$ cat config.mk
export PLATFORM = ihp-sg13g2
export DESIGN_NAME = binarysearch_datapath
export DESIGN_NICKNAME = d
export VERILOG_FILES = /design/src/rtl/binarysearch_datapath.sv
export SDC_FILE = /design/constraint.sdc
export NUM_CORES = 1
export LEC_CHECK = 0
export CAP_MARGIN = 20
export CORE_MARGIN = 24
export CORE_UTILIZATION = 63
export CTS_CLUSTER_DIAMETER = 150
export DETAILED_ROUTE_END_ITERATION = 10
export DONT_BUFFER_PORTS = 1
export MAX_ROUTING_LAYER = Metal4
export PLACE_DENSITY = 0.81
export SLEW_MARGIN = 0
export SYNTH_ARGS = -nofsm -noshare
export SYNTH_HDL_FRONTEND = slang
export SYNTH_SLANG_ARGS = --single-unit
export TNS_END_PERCENT = 30
$ cat constraint.sdc
create_clock -name clock -period 1.6 [get_ports clock]
set_input_delay 0.16 -clock clock [delete_from_list [all_inputs] [get_ports clock]]
set_output_delay 0.16 -clock clock [all_outputs]
set_load 0.01 [all_outputs]
$ cat src/rtl/binarysearch_datapath.sv
// rtl/binarysearch_datapath.sv - binary-search datapath: L/R/M/A registers, RAM addressing, F/NF status
module binarysearch_datapath #(
    parameter int ADDR_W = 5,
    parameter int DATA_W = 8
) (
    input  logic              clock,
    input  logic              reset,
    input  logic              set_L,
    input  logic              set_R,
    input  logic              set_M,
    input  logic              load_A,
    input  logic [DATA_W-1:0] A_in,
    input  logic [DATA_W-1:0] mem_rdata,
    output logic [ADDR_W-1:0] mem_addr,
    output logic              F,
    output logic              NF,
    output logic              found,
    output logic              not_found,
    output logic [ADDR_W-1:0] loc
);
    localparam logic [3:0] CMD_INIT    = 4'b1110;
    localparam logic [3:0] CMD_FETCH   = 4'b0001;
    localparam logic [3:0] CMD_COMPARE = 4'b0111;
    localparam logic [ADDR_W-1:0] TOP  = {ADDR_W{1'b1}};

    logic [ADDR_W-1:0] l, r, m;
    logic [DATA_W-1:0] a;
    logic [ADDR_W:0]   sum;
    logic [ADDR_W-1:0] mid;
    logic [3:0]        cmd;
    logic              match, key_below;

    assign cmd       = {load_A, set_L, set_R, set_M};
    assign sum       = {1'b0, l} + {1'b0, r};
    assign mid       = sum[ADDR_W:1];
    assign match     = (mem_rdata == a);
    assign key_below = (a < mem_rdata);

    always_comb begin
        F        = 1'b0;
        NF       = 1'b0;
        mem_addr = m;
        case (cmd)
            CMD_FETCH: mem_addr = mid;
            CMD_COMPARE: begin
                // Edge checks stand in for M-1 / M+1 so L and R never wrap.
                if (match)          F  = 1'b1;
                else if (key_below) NF = (m == l);
                else                NF = (m == r);
            end
            default: ;
        endcase
    end

    always_ff @(posedge clock) begin
        if (reset) begin
            l         <= '0;
            r         <= TOP;
            m         <= '0;
            a         <= '0;
            found     <= 1'b0;
            not_found <= 1'b0;
            loc       <= '0;
        end else begin
            case (cmd)
                CMD_INIT: begin
                    a         <= A_in;
                    l         <= '0;
                    r         <= TOP;
                    found     <= 1'b0;
                    not_found <= 1'b0;
                    loc       <= '0;
                end
                CMD_FETCH: m <= mid;
                CMD_COMPARE: begin
                    if (match) begin
                        found <= 1'b1;
                        loc   <= m;
                    end else if (key_below) begin
                        if (m == l) not_found <= 1'b1;
                        else        r <= m - 1'b1;
                    end else begin
                        if (m == r) not_found <= 1'b1;
                        else        l <= m + 1'b1;
                    end
                end
                default: ;
            endcase
        end
    end
endmodule

==> results.cfg, run 1 <==
[placement]
dp.final_hpwl_um = 5230
port-buffer-count = 0
dp_worst_setup_slack_ps = 256
dpl_cell_area_um2 = 3850
place_congestion = 0.626

[floorplan]
dieArea_um2 = 15400
die_w_um = 124
tap_cells = 0
ios = 36
die_y_um = 124
rows = 19
start_util_pct = 67.1
core_area_um2 = 5450

[critical_path]
startpoint_type = flop
worstSetupPathType = flop to primary output
cp_cell_sequence = xnor2_1, nand3_1, or2_1, o21ai_1, mux2_2, nor3_2
crit_arrival_ps = 1350
r2r-end = l[1]$_SDFFE_PP0P_
cp_slowest_cell = mux2_2
critPathRequiredTime_ps = 1440
slowest_delay_ps = 220
critPathMaxFanout = 4
r2r_slack_ps = 180
r2r_cells = 7
rr_startpoint = a[7]$_SDFFE_PP0P_
cp-end-kind = primary output

[detailed_routing]
drt_iter0_markers = 82
route.metal3.wl_um = 3140
route.metal4.wl_um = 348
vias_per_cell = 6.05
wl_per_cell_um = 24.4
postRouteAntennaNets = 0
post-route-drc-count = 0
wl_metal2_um = 3550
first_pass_iters = 4
top_layer_used = Metal4
wirelength_um = 7040
vias = 1749

[synth]
synth_cells = 249
syn-cell-area_um2 = 3660
synth_top_area_share_pct = 40.2
ys_warn_count = 1
synth_area_leaders = dfrbpq_1 40%, xnor2_1 7.5%, nand2_1 6.7%
syn_avg_cell_area_um2 = 14.7
synth_largest_area_cell = dfrbpq_1
yosysSeqAreaShare_pct = 40.2
synth_cell_types = 28
yosys_register_bits = 30

[final_layout]
synthToLayoutAreaGrowth_pct = 10.5
final_cell_mix = 34 x nand2_1, 30 x dfrbpq_1, 30 x tiehi
n_fill_cell = 271
final_common_cell = nand2_1
finish.utilization_pct = 74.2
fin_area_um2 = 4040
drive_gt1_share_pct = 4.84
nets = 311
n_antenna_cell = 0

[clock_tree]
clock_latency_ps = 220
clkTransAtPathRegs_ps = 40
tritoncts = built
ctsHtreeMaxLevel = 3
clockRootBuffer = buf_4
cts.path.max_buffers = 2
cts.sinks = 30
cts_buffers = 9

[timing]
fin_skew_ps = 5.51
hold_viol = 0
drv_fanout = 0
fmax_ghz = 0.661
min_period_ps = 1510
setup_ws_ps = 87.6
rsz0062_at_grt = true
fin_crit_sh_pct = 94.5
tightest_slew_ps = 479
drv_slew = 0
setup_viol = 0
slew_headroom_pct = 80.9

[power]
cellLeakagePower_nw = 103
vdd_drop_max_mv = 4.32
powerDensity_nw_per_um2 = 372
finalPower_mw = 1.50

[global_routing]
antenna_found_initial = 0
first_global_vias = 1801
grt_pass1_wl_um = 11200
grt_overflow = 0
grt_use_total_pct = 9.09
grt_max_degree = 25

[min_path]
min-delay-start = reset
hold_path.class = input pin to flop
hold_end = r[3]$_SDFFE_PP1P_
hold-path-cell-count = 1

[flow_run]
max_cap_violations = 0

[run_status]
outcome = complete, no violations
==> worst max-delay path by stage <==
stage	from	endpoint	slack, ps	cells after the start
finish	a[7]$_SDFFE_PP0P_	NF	90	6
global route	a[6]$_SDFFE_PP0P_	NF	-80	6
CTS	a[7]$_SDFFE_PP0P_	NF	20	6
detailed placement	a[0]$_SDFFE_PP0P_	loc[0]$_SDFFE_PP0P_	260	6
global placement	a[7]$_SDFFE_PP0P_	NF	310	6
floorplan	a[7]$_SDFFE_PP0P_	NF	270	6
==> synthesized netlist by cell type <==
cell type,number
a21o_1,5
a21oi_1,22
a21oi_2,1
a221oi_1,3
a22oi_1,2
and2_1,5
and3_1,3
and4_1,1
buf_1,14
dfrbpq_1,30
inv_1,6
mux2_1,7
mux2_2,1
nand2_1,34
nand2b_1,9
nand3_1,13
nand3b_1,2
nand4_1,6
nor2_1,12
nor2b_1,10
nor3_1,11
o21ai_1,13
or2_1,4
or3_1,3
or3_2,1
tiehi,1
xnor2_1,19
xor2_1,11
==> layer usage <==
metal | vias to the layer above | global-route usage, %
Metal1 | 918 | -
Metal2 | 784 | 16.2
Metal3 | 47 | 10.2
Metal4 | 0 | 0.477
Metal5 | - | -
==> where the power goes <==
part | total (mW) | switching, mW | internal (mW)
Combinational | 0.0945 | 0.0569 | 0.0376
Sequential | 1.01 | 0.00790 | 1.01
Clock | 0.395 | 0.186 | 0.209
==> critical path: cells and delay by family, from the launching register on <==
kind	cells	cell delay (ps)
compound gates	1	130
xor+xnor	1	110
flops	1	200
mux	1	220
simple gates	3	470
==> flip-flops by register name (all words and copies together), names as in the netlist <==
| name | cells |
|---|---|
| r | 5 |
| l | 5 |
| loc | 5 |
| a | 8 |
| m | 5 |
| found | 1 |
| not_found | 1 |
==> cells by family after synthesis <==
| family | share of synthesized area [%] |
|---|---|
| other | 0.199 |
| xor gates and xnor gates | 11.9 |
| and+or+nand+nor | 27.4 |
| AOI/OAI and AO/OA | 12.6 |
| buffers and inverters | 3.67 |
| DFF | 40.2 |
| muxes | 4.02 |
==> metrics by stage <==
step / TNS (ps) / hold slack [ps] / cells
6_report: 0 / 31.3 / 289
5_1_grt: -109 / 16.4 / 289
4_1_cts: 0 / 8.93 / 288
3_5_place_dp: 0 / 233 / 276
3_3_place_gp: 0 / 231 / 276
2_1_floorplan: 0 / 266 / 278
==> final cells by class <==
type	count	area (um^2)	area share (%)
clock buffer	9	131	3.23
tie	30	218	5.39
timing repair buffer	14	120	2.96
inverter	6	32.7	0.808
sequential	30	1470	36.4
multi-input combinational	198	2060	51.0
clock inverter	2	10.9	0.269
==> timing repair <==
item	in CTS	in global routing
setup endpoints to repair	0	3
gates resized for setup	0	2
setup buffers	0	0
hold endpoints to repair	7	8
hold buffers	1	1
Power figures use the tool's default switching activity.
==> inputs of run 2 (changes only) <==
CAP_MARGIN = not set   (was 20)
CORE_UTILIZATION = 25   (was 63)
PLACE_DENSITY = not set   (was 0.81)
==> run 2 against run 1 <==
Cell count fell by 0.69%. Critical path depth stayed put. Register-to-register slack better by 60 ps. Sequential share of layout area grew 0.30 points. Count of clock-buffer cells in the layout is the same. Sequential power barely moved. Non-clock buffer count down 2. The run now ends with hold timing unresolved. Fmax decreased by 4.7%.
==> results.cfg, run 2 (synthesis gave the netlist of run 1 again) <==
[run_status]
outcome = finished with violations
failed_checks = hold timing

[global_routing]
antenna_found_initial = 0
grt_use_total_pct = 5.17
first_global_vias = 1799
grt_pass1_wl_um = 11700
grt_max_degree = 31
grt_overflow = 0

[final_layout]
synthToLayoutAreaGrowth_pct = 9.63
n_fill_cell = 977
largest_reg_flops = 8
n_antenna_cell = 0
finish.utilization_pct = 28.4
nets = 309
largest_register = a
final_common_cell = nand2_1
drive_gt1_share_pct = 4.88
final_cell_mix = 34 x nand2_1, 30 x dfrbpq_1, 30 x tiehi

[critical_path]
critPathMaxFanout = 4
r2r_cells = 6
r2r_slack_ps = 240
r2r-end = loc[0]$_SDFFE_PP0P_
critPathRequiredTime_ps = 1440
crit_arrival_ps = 1430
rr_startpoint = a[7]$_SDFFE_PP0P_
cp-end-kind = primary output
worstSetupPathType = flop to primary output
startpoint_type = flop

[timing]
setup_ws_ps = 12.8
fin_skew_ps = 5.03
fmax_ghz = 0.630
rsz0062_at_grt = true
min_period_ps = 1590
setup_viol = 0
drv_fanout = 0
tightest_slew_ps = 417
hold_viol = 14
hold_ws_ps = -5.41
fin_crit_sh_pct = 99.2
slew_headroom_pct = 83.4
drv_slew = 0

[clock_tree]
cts_buffers = 9
ctsHtreeMaxLevel = 3
tritoncts = built
clkTransAtPathRegs_ps = 40
clock_latency_ps = 230
cts.path.max_buffers = 2
cts.sinks = 30
clockRootBuffer = buf_4
hold_buffers = 0

[floorplan]
tap_cells = 0
core_area_um2 = 14100
start_util_pct = 25.9
rows = 31
die_y_um = 169
die_w_um = 169
dieArea_um2 = 28500
ios = 36

[power]
powerDensity_nw_per_um2 = 375
cellLeakagePower_nw = 640
vdd_drop_max_mv = 3.23

[placement]
port-buffer-count = 0
place_congestion = 0.601
dp_worst_setup_slack_ps = 174
dp.final_hpwl_um = 5800

[detailed_routing]
drt_iter0_markers = 88
wirelength_um = 7300
vias_per_cell = 5.86
wl_per_cell_um = 25.4
vias = 1682
post-route-drc-count = 0
postRouteAntennaNets = 0
first_pass_iters = 4

[min_path]
hold_end = a[1]$_SDFFE_PP0P_
hold_path.class = input pin to flop
hold-path-cell-count = 1
min-delay-start = reset

[flow_run]
max_cap_violations = 0
[run 2: cell count changes in the layout (fill, tap and decap cells not counted), sizes merged]
cell / change
dlygate4sd3: -2
[run 2: how the worst max path moves through the flow]
| stage | from | endpoint | slack [ps] | cells past startpoint |
|---|---|---|---|---|
| after CTS | a[7]$_SDFFE_PP0P_ | NF | 8 | 6 |
| after detailed placement | a[7]$_SDFFE_PP0P_ | NF | 170 | 6 |
| after floorplan | a[7]$_SDFFE_PP0P_ | NF | 270 | 6 |
| after global placement | a[7]$_SDFFE_PP0P_ | NF | 230 | 6 |
| final | a[7]$_SDFFE_PP0P_ | NF | 10 | 6 |
| after global routing | a[3]$_SDFFE_PP0P_ | F | -100 | 5 |
[run 2: layout make-up]
cell class	count	area (um^2)	area share, %
sequential	30	1470	36.7
clock inverter	2	10.9	0.272
timing repair buffer	12	94.3	2.35
inverter	6	32.7	0.815
clock buffer	9	131	3.26
multi-input combinational	198	2050	51.2
tie	30	218	5.43
[run 2: power breakdown]
part | internal [mW] | switching, mW
logic | 0.0353 | 0.0518
registers | 1.01 | 0.00767
clock network | 0.209 | 0.190
total | 1.25 | 0.250
[run 2: layer usage]
metal   vias to the layer above  global-route usage (%)  wire length [um]
Metal5                        -                       -                 0
Metal2                      756                    8.82              3890
Metal4                        0                   0.378                86
Metal3                       10                    6.06              3320
Metal1                      916                       -                 -
[run 2: critical path: stages, from the launching register on]
cell and delay, ps:
dfrbpq_1 200, xnor2_1 120, nand3_1 180, or2_1 150
o21ai_1 190, mux2_2 240, nor3_2 130
[run 2: stage by stage]
| step | setup TNS (ps) | hold WS [ps] | total power, mW | cell area, um^2 | cells |
|---|---|---|---|---|---|
| 6_report | 0 | -5.41 | 1.50 | 4010 | 287 |
| 3_3_place_gp | 0 | 245 | 1.11 | 3860 | 276 |
| 2_1_floorplan | 0 | 266 | 1.10 | 3870 | 278 |
| 5_1_grt | -247 | 3.02 | 1.57 | 4010 | 287 |
| 3_5_place_dp | 0 | 245 | 1.11 | 3860 | 276 |
| 4_1_cts | 0 | 3.94 | 1.52 | 4010 | 287 |
[run 2: what timing repair did]
| item | CTS | global route |
|---|---|---|
| gates resized for setup | 1 | 0 |
| pin swaps | 0 | 1 |
| endpoints found under the setup margin | 1 | 3 |
| setup buffers | 0 | 0 |
| cloned | 0 | 0 |
